## config.mk

```make
export PLATFORM = ihp-sg13g2
export DESIGN_NAME = fifo_share_ctrl
export DESIGN_NICKNAME = d
export VERILOG_FILES = /design/src/rtl/fifo_ctrl_pkg.sv /design/src/rtl/rr_arbiter.sv /design/src/rtl/fifo_share_ctrl.sv
export SDC_FILE = /design/constraint.sdc
export NUM_CORES = 1
export LEC_CHECK = 0
export BUFFER_PORTS_ARGS = -buffer_cell sg13g2_buf_2
export CAP_MARGIN = 20
export CORE_MARGIN = 22
export CORE_UTILIZATION = 50
export DETAILED_ROUTE_END_ITERATION = 8
export PLACE_DENSITY = 0.82
export SYNTH_ARGS = -nofsm -noshare
export SYNTH_HDL_FRONTEND = slang
export SYNTH_HIERARCHICAL = 1
export SYNTH_SLANG_ARGS = --single-unit
export TNS_END_PERCENT = 50
```

## constraint.sdc

```tcl
create_clock -name clk -period 7.2 [get_ports clk]
set_input_delay 1.44 -clock clk [delete_from_list [all_inputs] [get_ports clk]]
set_output_delay 1.44 -clock clk [all_outputs]
set_load 0.02 [all_outputs]
```

## src/rtl/fifo_ctrl_pkg.sv

```systemverilog
// Shared state encodings, default sizes and a width helper for the shared-FIFO controller.
package fifo_ctrl_pkg;

  localparam int DEFAULT_DW    = 8;
  localparam int DEFAULT_DEPTH = 4;

  typedef enum logic [1:0] {
    ST_RUN   = 2'd0,
    ST_DRAIN = 2'd1,
    ST_DONE  = 2'd2
  } state_e;

  function automatic int clog2(input int value);
    int result;
    result = 0;
    for (int i = 0; i < 31; i++) begin
      if ((1 << i) < value) result = i + 1;
    end
    return result;
  endfunction

endpackage

```

## src/rtl/rr_arbiter.sv

```systemverilog
// Round-robin arbiter: grants the first asserted request at or above rrPtr, wrapping modulo NREQ.
module rr_arbiter
  import fifo_ctrl_pkg::*;
#(
  parameter int NREQ = 4,
  parameter int TW   = clog2(NREQ)
) (
  input  logic [NREQ-1:0] req,
  input  logic [TW-1:0]   rr_ptr,
  input  logic            enable,
  output logic [NREQ-1:0] gnt,
  output logic [TW-1:0]   winner
);

  logic          found;
  logic [TW-1:0] idx;

  always_comb begin
    gnt    = '0;
    winner = '0;
    found  = 1'b0;
    idx    = '0;
    for (int i = 0; i < NREQ; i++) begin
      idx = TW'((int'(rr_ptr) + i) % NREQ);
      if (enable && !found && req[idx]) begin
        found    = 1'b1;
        winner   = idx;
        gnt[idx] = 1'b1;
      end
    end
  end

endmodule

```

## src/rtl/fifo_share_ctrl.sv

```systemverilog
// Shares one byte FIFO between NREQ producers and one consumer, tracking the writer tag of
// every entry, draining on flush and flagging disagreement between occupancy and FIFO flags.
module fifo_share_ctrl
  import fifo_ctrl_pkg::*;
#(
  parameter int NREQ  = 4,
  parameter int DW    = DEFAULT_DW,
  parameter int DEPTH = DEFAULT_DEPTH,
  parameter int TW    = clog2(NREQ)
) (
  input  logic                  clk,
  input  logic                  reset,
  input  logic [NREQ-1:0]       req,
  input  logic [NREQ*DW-1:0]    req_data,
  output logic [NREQ-1:0]       gnt,
  output logic                  fifo_push,
  output logic [DW-1:0]         fifo_din,
  output logic                  fifo_pop,
  input  logic [DW-1:0]         fifo_dout,
  input  logic                  fifo_full,
  input  logic                  fifo_empty,
  input  logic                  rd_req,
  output logic                  rd_valid,
  output logic [DW-1:0]         rd_data,
  output logic [TW-1:0]         rd_tag,
  input  logic                  flush,
  output logic                  flush_busy,
  output logic                  flush_done,
  output logic [clog2(DEPTH):0] occupancy,
  output logic                  sync_err
);

  localparam int AW = clog2(DEPTH);
  localparam int OW = AW + 1;

  state_e        state_q, state_d;
  logic [TW-1:0] rrPtr_q, rrPtr_d;
  logic [OW-1:0] occ_q, occ_d;
  logic [TW-1:0] tagMem_q [DEPTH];
  logic [AW-1:0] wrPtr_q, rdPtr_q;
  logic [AW-1:0] wrPtrNext, rdPtrNext;
  logic          rdValid_q;
  logic [DW-1:0] rdData_q;
  logic [TW-1:0] rdTag_q;
  logic          syncErr_q;

  logic          inRun, inDrain;
  logic          pop, pushEn, pushOk, popOk, desync;
  logic [TW-1:0] winner;

  assign inRun   = (state_q == ST_RUN);
  assign inDrain = (state_q == ST_DRAIN);

  // Pop outranks push so the FIFO never sees both strobes in one cycle.
  assign pop    = (inRun & rd_req & ~fifo_empty) | (inDrain & ~fifo_empty);
  assign pushEn = inRun & ~fifo_full & ~pop;

  rr_arbiter #(
    .NREQ (NREQ),
    .TW   (TW)
  ) u_arb (
    .req    (req),
    .rr_ptr (rrPtr_q),
    .enable (pushEn),
    .gnt    (gnt),
    .winner (winner)
  );

  assign fifo_push = |gnt;
  assign fifo_pop  = pop;
  assign fifo_din  = fifo_push ? req_data[int'(winner)*DW +: DW] : '0;

  assign pushOk    = fifo_push && (occ_q != OW'(DEPTH));
  assign popOk     = pop && (occ_q != '0);
  assign wrPtrNext = (wrPtr_q == AW'(DEPTH-1)) ? '0 : wrPtr_q + 1'b1;
  assign rdPtrNext = (rdPtr_q == AW'(DEPTH-1)) ? '0 : rdPtr_q + 1'b1;
  assign desync    = ((occ_q == '0) != fifo_empty) | ((occ_q == OW'(DEPTH)) != fifo_full);

  always_comb begin
    state_d = state_q;
    case (state_q)
      ST_RUN:   if (flush) state_d = ST_DRAIN;
      ST_DRAIN: if ((occ_q == '0) && !pop) state_d = ST_DONE;
      ST_DONE:  state_d = ST_RUN;
      default:  state_d = ST_RUN;
    endcase
  end

  always_comb begin
    occ_d   = occ_q;
    rrPtr_d = rrPtr_q;
    if (pushOk) occ_d = occ_q + 1'b1;
    else if (popOk) occ_d = occ_q - 1'b1;
    if (fifo_push) rrPtr_d = TW'((int'(winner) + 1) % NREQ);
  end

  always_ff @(posedge clk or posedge reset) begin
    if (reset) begin
      state_q   <= ST_RUN;
      rrPtr_q   <= '0;
      occ_q     <= '0;
      wrPtr_q   <= '0;
      rdPtr_q   <= '0;
      rdValid_q <= 1'b0;
      rdData_q  <= '0;
      rdTag_q   <= '0;
      syncErr_q <= 1'b0;
      for (int i = 0; i < DEPTH; i++) tagMem_q[i] <= '0;
    end else begin
      state_q   <= state_d;
      rrPtr_q   <= rrPtr_d;
      occ_q     <= occ_d;
      syncErr_q <= syncErr_q | desync;
      if (pushOk) begin
        tagMem_q[wrPtr_q] <= winner;
        wrPtr_q           <= wrPtrNext;
      end
      if (popOk) rdPtr_q <= rdPtrNext;
      // Drain pops are discarded, so only RUN pops reach the consumer.
      rdValid_q <= pop & inRun;
      if (pop && inRun) begin
        rdData_q <= fifo_dout;
        rdTag_q  <= tagMem_q[rdPtr_q];
      end
    end
  end

  assign rd_valid   = rdValid_q;
  assign rd_data    = rdData_q;
  assign rd_tag     = rdTag_q;
  assign flush_busy = inDrain;
  assign flush_done = (state_q == ST_DONE);
  assign occupancy  = occ_q;
  assign sync_err   = syncErr_q;

endmodule

```

==> results.toml, run 1 <==
[synth]
synth_top_flop_cell = "dfrbpq_1"
ys_types = 29
yosysSeqAreaShare = 0.444
synth_area_mm2 = 0.00342
synth_warnings = 4
synth.avg_cell_area_um2 = 19.0
ys_seq_elements = 31
syn_nets = 230
syn_inst = 180

[worst_setup_path]
cp_num_buf_inv = 5
cp-start-kind = "primary input"
slowest_delay_ns = 0.40
arrival_ns = 3.68
crit_cells = 13
endpoint = "fifo_din[2]"
worst-setup-path-type = "primary input to output port"
cp_max_fo = 8
worst-r2r-cell-count = 12
cp_cell_sequence = "buf_2 -> nor2_1 -> nand2b_1 -> inv_1 -> nor4_1 -> inv_1 -> nor3_1 -> nand3b_1 -> nand3_1 -> buf_1 -> mux4_1 -> and2_1 -> buf_2"
r2r_slack_ns = 4.87
cp_top_family = "simple AND/OR/NAND/NOR gates"
r2r-end = "tagMem_q[5]"
r2r_start = "state_q[1]"
cp-startpoint = "rd_req"
cp.required_ns = 5.76
end_kind = "output port"
cp_slowest_cell = "nor4_1"

[timing]
period_minus_slack_ns = 5.12
fmax_mhz = 195
slew_headroom = 0.807
maxSlewViolCount = 0
finalHoldViolations = 0
finClkSkew_ns = 0.00310
fin_crit_sh = 0.711
finalSetupViolCount = 0
drv_fanout = 0
worst_hold_slack_ns = 0.282
final.setup.tns_ns = 0
worstMarginPinSlew_ns = 0.484
rsz0062_at_grt = "no"

[floorplanning]
num_rows = 21
die_h_um = 127
io_pins = 81
core_mm2 = 0.00655
fp.dieW_um = 127
taps = 0
initial_core_util = 0.522
die_area_mm2 = 0.0160

[clock_tree]
post_cts_resized = 0
insertion_delay_ns = 0.21
cts_tree = "done"
root_buffer = "buf_4"
numCtsBuffers = 9
clock_path_buffers = 2
cts.sinks = 31
cts_setup_buffers = 0
cts_hold_buf = 0
htreeDepth = 3
cts.clk_slew.worst_paths_ns = 0.04

[detailed_routing]
wl_metal3_mm = 3.80
drtAntennaViolNets = 0
wl_metal2_mm = 3.33
drc = 0
wl_per_cell_um = 26.2
viasPerCell = 5.84
first_pass_iters = 4
wirelength_mm = 7.23
top_layer = "Metal5"
dr_total_vias = 1613
drt_iter0_markers = 119
dr_wl_metal4_um = 87

[final_layout]
final_cells = 276
syn2layout_area_growth_pct = 24.9
finish.net_count = 327
drive_gt1_frac = 0.337
final_common_cell = "buf_2"
post-route-util = 0.652
layout_common_cells = "buf_2 (80), dfrbpq_1 (31), mux2_1 (20)"
antenna_cells = 0
fillers = 339

[power]
total_leakage_power_nw = 169
p_per_area_mw_per_mm2 = 184
peakVddDrop_v = 0.00142

[run_status]
status = "complete, no violations"

[grt]
antenna_found_initial = 0
grt_pass1_vias = 1673
grt_pass1_wl_mm = 11.0
grt_usage = 0.0633
grt_start_max_net_pins = 9
grt-ovfl-total = 0

[job]
maxCapViolCount = 0

[place]
place_congestion = 0.631
hpwl_mm = 5.91
port-buffer-count = 80
dp_cells = 266

[worst_hold_path]
hold_class = "register to register"
hold_start = "sync_err"
[metal layers]
| layer | vias up | GRT usage |
|---|---|---|
| Metal1 | 876 | - |
| Metal2 | 714 | 0.147 |
| Metal3 | 21 | 0.110 |
| Metal4 | 2 | 0 |
| Metal5 | - | 0 |
[tightest hold or removal path, stage by stage (launching register included)]
cell and delay [ns]:
dfrbpq_1 0.18, inv_1 0.03, o21ai_1 0.04
[area by class of cell]
cell class | instances | area, µm² | area share
multi-input combinational | 129 | 1720 | 0.403
sequential | 31 | 1520 | 0.356
timing repair buffer | 94 | 827 | 0.194
clock buffer | 9 | 131 | 0.0306
inverter | 12 | 67.1 | 0.0157
clock inverter | 1 | 5.44 | 0.00127
[cell usage after synthesis (4+ instances only)]
cell,number,area share
a21oi_1,9,0.024
nand2_1,7,0.015
nand3b_1,6,0.022
mux2_1,20,0.11
nor2_1,14,0.030
dfrbpq_1,31,0.44
a22oi_1,8,0.025
xnor2_1,4,0.017
o21ai_1,10,0.027
inv_1,11,0.018
and2_1,10,0.027
mux4_1,10,0.11
nor2b_1,4,0.011
nor3_1,8,0.021
[worst min-delay path by stage]
stage,to,depth (start not counted)
floorplan,rrPtr_q[1],2
global placement,sync_err,2
finish,sync_err,2
global route,sync_err,2
CTS,sync_err,2
detailed placement,sync_err,2
[metrics by stage]
stage | total power, mW | cell area, µm² | setup WS, ns
6_report | 0.786 | 4270 | 2.08
4_1_cts | 0.793 | 4270 | 2.09
3_5_place_dp | 0.707 | 4140 | 2.09
5_1_grt | 0.832 | 4270 | 1.79
3_3_place_gp | 0.703 | 4140 | 2.24
2_1_floorplan | 0.612 | 3420 | 2.60
[cell families (layout without fill, tap and decap cells)]
family | after synthesis | in the layout | share of synthesized area
buf+inv | 20 | 116 | 0.0520
flops | 31 | 31 | 0.444
xor+xnor | 6 | 6 | 0.0255
mux | 30 | 30 | 0.218
compound gates | 29 | 29 | 0.0838
simple gates | 64 | 64 | 0.177
[report_power, final]
group / total, mW / internal, mW / switching [mW]
registers: 0.371 / 0.334 / 0.0371
clock network: 0.0835 / 0.0459 / 0.0374
logic: 0.332 / 0.167 / 0.165
total: 0.786 / 0.547 / 0.240
[sequential cells by signal (all words and copies together) (netlist names), 2 cells and up]
name,cells
rd_data,8
tagMem_q,8
occupancy,3
rdPtr_q,2
rd_tag,2
rrPtr_q,2
state_q,2
wrPtr_q,2
(Power assumes the default switching activity.)
==> run 2, diff against run 1 <==
- ABC_AREA: not set -> 1
- PLACE_DENSITY: 0.82 -> 0.8
- clock period: 7.2 -> 4.79 ns (I/O delays scaled with it)
==> results.toml, run 2 <==
[run_status]
status = "complete, no violations"

[synth]
ys_seq_elements = 31
syn_inst = 282
syn_nets = 332
synth_warnings = 4
synthTopCellsByArea = "dfrbpq_1 (40%), nand2_1 (8.2%), nand3_1 (7.4%)"
ys_types = 25
synth.most_common_cell = "nand2_1"
synth_top_flop_cell = "dfrbpq_1"
yosysSeqAreaShare = 0.401
yosys.area.top_type_share = 0.401
synth_top_area_cell = "dfrbpq_1"
synth_commonest_cells = "nand2_1 (43), dfrbpq_1 (31), nand3_1 (31)"
synth.avg_cell_area_um2 = 13.4
synth_area_mm2 = 0.00378

[clock_tree]
cts_hold_buf = 0
root_buffer = "buf_4"
clock_path_buffers = 2
cts_tree = "done"
insertion_delay_ns = 0.22
htreeDepth = 3
cts_setup_buffers = 0
numCtsBuffers = 9
cts.clk_slew.worst_paths_ns = 0.04
post_cts_resized = 0
cts.sinks = 31

[worst_setup_path]
r2r_slack_ns = 2.35
cp-start-kind = "primary input"
r2r-end = "tagMem_q[5]"
r2r_start = "state_q[0]"
cp-startpoint = "fifo_empty"
endpoint = "fifo_din[5]"
arrival_ns = 3.02
end_kind = "output port"
worst-setup-path-type = "primary input to output port"
worst-r2r-cell-count = 18
cp_max_fo = 7
cp.required_ns = 3.83

[grt]
grt_pass1_vias = 2195
antenna_found_initial = 0
grt_start_max_net_pins = 9
grt_usage = 0.0670
grt_pass1_wl_mm = 13.1
grt-ovfl-total = 0

[place]
hpwl_mm = 6.97
port-buffer-count = 80
place_congestion = 0.602
pre_cts_ws_ns = 0.848

[power]
switchingPower_mw = 0.613
p_per_area_mw_per_mm2 = 320
finalPower_mw = 1.49
pwr-share-comb = 0.534
swShare = 0.410
clkPwrFrac = 0.084
p_int_mw = 0.881
peakVddDrop_v = 0.00422
seqPwrFrac = 0.383
total_leakage_power_nw = 184

[final_layout]
antenna_cells = 0
syn2layout_area_growth_pct = 23.3
final_common_cell = "buf_2"
layout_common_cells = "buf_2 (80), nand2_1 (43), inv_1 (31), nand3_1 (31), dfrbpq_1 (31)"
finish.net_count = 432
fillers = 398
drive_gt1_frac = 0.299

[detailed_routing]
viasPerCell = 5.53
wl_per_cell_um = 21.7
dr_total_vias = 2107
drtAntennaViolNets = 0
drt_iter0_markers = 73
wirelength_mm = 8.27
drc = 0
first_pass_iters = 4

[timing]
finalHoldViolations = 0
final.setup.tns_ns = 0
finalSetupViolCount = 0
worstMarginPinSlew_ns = 0.351
slew_headroom = 0.860
rsz0062_at_grt = "no"
finClkSkew_ns = 0.00307
drv_fanout = 0
worst_slack_ns = 0.816
fin_crit_sh = 0.830
period_minus_slack_ns = 3.97
maxSlewViolCount = 0
fmax_mhz = 252

[job]
maxCapViolCount = 0

[floorplanning]
core_mm2 = 0.00722
taps = 0
num_rows = 22
die_area_mm2 = 0.0172
io_pins = 81
initial_core_util = 0.524
die_h_um = 131
fp.dieW_um = 131

[worst_hold_path]
hold_class = "register to register"
-- run 2: cell count changes in the layout (fill, tap and decap cells not counted), moves of 8 or more --
cell / delta
a21oi_1: +15
a22oi_1: -8
and2_1: -10
inv_1: +19
mux2_1: -10
mux4_1: -10
nand2_1: +36
nand2_2: +13
nand2b_1: +16
nand3_1: +28
o21ai_1: +20
-- run 2: final cells by class --
| class | instances | area [µm²] | share of cell area |
|---|---|---|---|
| multi-input combinational | 209 | 1970 | 0.421 |
| sequential | 31 | 1520 | 0.326 |
| timing repair buffer | 96 | 842 | 0.180 |
| inverter | 35 | 203 | 0.0436 |
| clock buffer | 9 | 131 | 0.0280 |
| clock inverter | 1 | 5.44 | 0.00117 |
-- run 2: through the flow --
| stage | area, µm² | cells | hold slack [ns] | util |
|---|---|---|---|---|
| detailed placement | 4530 | 371 | 0.283 | 0.627 |
| finish | 4660 | 381 | 0.294 | 0.646 |
| CTS | 4660 | 381 | 0.295 | 0.646 |
| global route | 4660 | 381 | 0.302 | 0.646 |
| floorplan | 3780 | 282 | 0.268 | - |
| global placement | 4530 | 371 | 0.282 | 0.627 |
-- run 2: per-layer routing --
| metal | share of wire | up-vias | routed length (µm) | GRT usage |
|---|---|---|---|---|
| Metal3 | 0.51 | 37 | 4230 | 0.120 |
| Metal2 | 0.47 | 924 | 3860 | 0.151 |
| Metal5 | 0 | - | 0 | 0 |
| Metal4 | 0.021 | 0 | 177 | 0.000539 |
| Metal1 | - | 1146 | - | - |
-- run 2: worst min path at each step --
stage                 from          end  cells past startpoint
6_report       tagMem_q[0]  tagMem_q[0]                      2
5_1_grt        tagMem_q[7]  tagMem_q[7]                      2
4_1_cts        tagMem_q[7]  tagMem_q[7]                      2
3_5_place_dp   tagMem_q[7]  tagMem_q[7]                      2
3_3_place_gp   tagMem_q[7]  tagMem_q[7]                      2
2_1_floorplan  tagMem_q[2]  tagMem_q[2]                      2
-- run 2: power by group through the flow --
stage / logic (mW) / clock network, mW / registers, mW
after floorplan: 0.533 / 0 / 0.595
after global placement: 0.780 / 0 / 0.574
after detailed placement: 0.797 / 0 / 0.576
after CTS: 0.800 / 0.128 / 0.574
after global routing: 0.888 / 0.139 / 0.582
final: 0.797 / 0.125 / 0.572
-- run 2: critical path, cell delays in order --
cell and delay [ns]:
buf_2 0.06, inv_1 0.05, nand3_1 0.14, nand2_2 0.10, nor3_1 0.25, nand3_1 0.20
nand3_1 0.18, nor2_2 0.10, nand3_1 0.06, nand3b_1 0.12, inv_1 0.15, buf_1 0.16
buf_1 0.15, nand3_1 0.11, a21oi_1 0.10, buf_2 0.12
-- run 2: kinds of logic (layout without fill, tap and decap cells) --
logic type	after synthesis	count (layout)	share of synthesized area
compound gates	55	55	0.133
mux	10	10	0.0480
flops	31	31	0.401
xor+xnor	5	5	0.0192
buf+inv	42	141	0.0791
simple gates	139	139	0.319
==> run 3, diff against run 2 <==
- clock period: 4.79 -> 3.7 ns (I/O delays scaled with it)
==> results.toml, run 3 (synthesis gave the netlist of run 2 again) <==
[run_status]
status = "complete, no violations"

[timing]
rsz0062_at_grt = "no"
fin_crit_sh = 0.901
finClkSkew_ns = 0.00238
finalSetupViolCount = 0
fmax_mhz = 300
maxSlewViolCount = 0
period_minus_slack_ns = 3.33
slew_headroom = 0.858
drv_fanout = 0
worstMarginPinSlew_ns = 0.356
final.setup.tns_ns = 0
finalHoldViolations = 0

[grt]
grt_start_max_net_pins = 9
grt_usage = 0.0655
grt_pass1_wl_mm = 12.8
grt_pass1_vias = 2096
antenna_found_initial = 0
grt-ovfl-total = 0

[worst_setup_path]
cp-start-kind = "primary input"
slowest_delay_ns = 0.26
r2r-end = "tagMem_q[5]"
r2r_start = "rrPtr_q[0]"
cp_cell_sequence = "buf_2 -> inv_1 -> nand3_1 -> nand2_2 -> nor3_2 -> nand3_1 -> nand3_1 -> nor2_2 -> nand2_2 -> nand2_1 -> nand2_1 -> nand2_1 -> inv_1 -> buf_1 -> a21oi_1 -> o21ai_1 -> a21oi_1 -> buf_2"
r2r_slack_ns = 1.41
arrival_ns = 2.59
worst-setup-path-type = "primary input to output port"
end_kind = "output port"
cp-startpoint = "fifo_empty"
cp_slowest_cell = "nand3_1"
cp_max_fo = 8
cp.required_ns = 2.96
worst-r2r-cell-count = 16

[clock_tree]
numCtsBuffers = 9
clock_path_buffers = 2
root_buffer = "buf_4"
htreeDepth = 3
insertion_delay_ns = 0.22
cts_tree = "done"
cts.sinks = 31
cts.clk_slew.worst_paths_ns = 0.03

[floorplanning]
die_h_um = 131
num_rows = 22
initial_core_util = 0.524
fp.dieW_um = 131
taps = 0
die_area_mm2 = 0.0172
core_mm2 = 0.00722
io_pins = 81

[final_layout]
fillers = 379
layout_common_cells = "buf_2 (80), nand2_1 (43), inv_1 (31), nand3_1 (31), dfrbpq_1 (31)"
syn2layout_area_growth_pct = 23.3
final_common_cell = "buf_2"
post-route-util = 0.646
seqCellArea_mm2 = 0.00152
drive_gt1_frac = 0.303
multiInputGateArea_mm2 = 0.00197
finish.net_count = 431
antenna_cells = 0

[job]
maxCapViolCount = 0

[detailed_routing]
drc = 0
wirelength_mm = 8.19
viasPerCell = 5.50
wl_per_cell_um = 21.6
dr_total_vias = 2090
drt_iter0_markers = 114
first_pass_iters = 4
drtAntennaViolNets = 0

[worst_hold_path]
worstHoldEndpoint = "tagMem_q[6]"
whs_path_depth = 2
hold_start = "tagMem_q[6]"
hold_class = "register to register"

[place]
hpwl_mm = 6.89
place_congestion = 0.607
port-buffer-count = 80

[power]
peakVddDrop_v = 0.00462
total_leakage_power_nw = 189
p_per_area_mw_per_mm2 = 415
run 3: cell count changes in the layout (fill, tap and decap cells not counted), sizes merged:
cell	before	now
buf	105	104
run 3: stage by stage:
stage / instance area, µm² / hold slack (ns) / std cells / worst slack, ns / total power, mW
2_1_floorplan: 3780 / 0.268 / 282 / 0.561 / 1.46
3_3_place_gp: 4520 / 0.282 / 370 / 0.412 / 1.75
3_5_place_dp: 4520 / 0.284 / 370 / 0.287 / 1.78
4_1_cts: 4660 / 0.295 / 380 / 0.284 / 1.94
5_1_grt: 4660 / 0.309 / 380 / 0.0660 / 2.08
6_report: 4660 / 0.294 / 380 / 0.366 / 1.93
run 3: how the worst max path moves through the flow:
stage / to / slack, ns / cells after the start
5_1_grt: fifo_din[7] / 0.07 / 18
3_3_place_gp: fifo_din[3] / 0.41 / 18
3_5_place_dp: fifo_din[3] / 0.29 / 18
2_1_floorplan: fifo_din[1] / 0.56 / 16
4_1_cts: fifo_din[3] / 0.28 / 18
6_report: fifo_din[3] / 0.37 / 18
run 3: what timing repair did:
action,CTS,global route
hold buffers,0,0
resized for setup,0,1
endpoints found under the setup margin,0,2
setup buffers,0,0
run 3: layout make-up:
cell class | instances | area share
multi-input combinational | 209 | 0.423
clock buffer | 9 | 0.0280
clock inverter | 1 | 0.00117
inverter | 35 | 0.0436
timing repair buffer | 95 | 0.179
sequential | 31 | 0.326
run 3: report_power, final:
group	internal, mW	switching [mW]
clock network	0.0894	0.0723
logic	0.380	0.654
registers	0.671	0.0679
total	1.14	0.794
run 3: worst max-delay path: cells and delay by family:
family | cells | cell delay, ns
compound gates | 3 | 0.22
simple gates | 10 | 1.09
buf+inv | 5 | 0.53
run 3: layer usage:
layer,GRT usage,vias up,wire (µm)
Metal1,-,1142,-
Metal2,0.151,902,3880
Metal3,0.115,46,4150
Metal4,0,0,164
Metal5,0,-,0
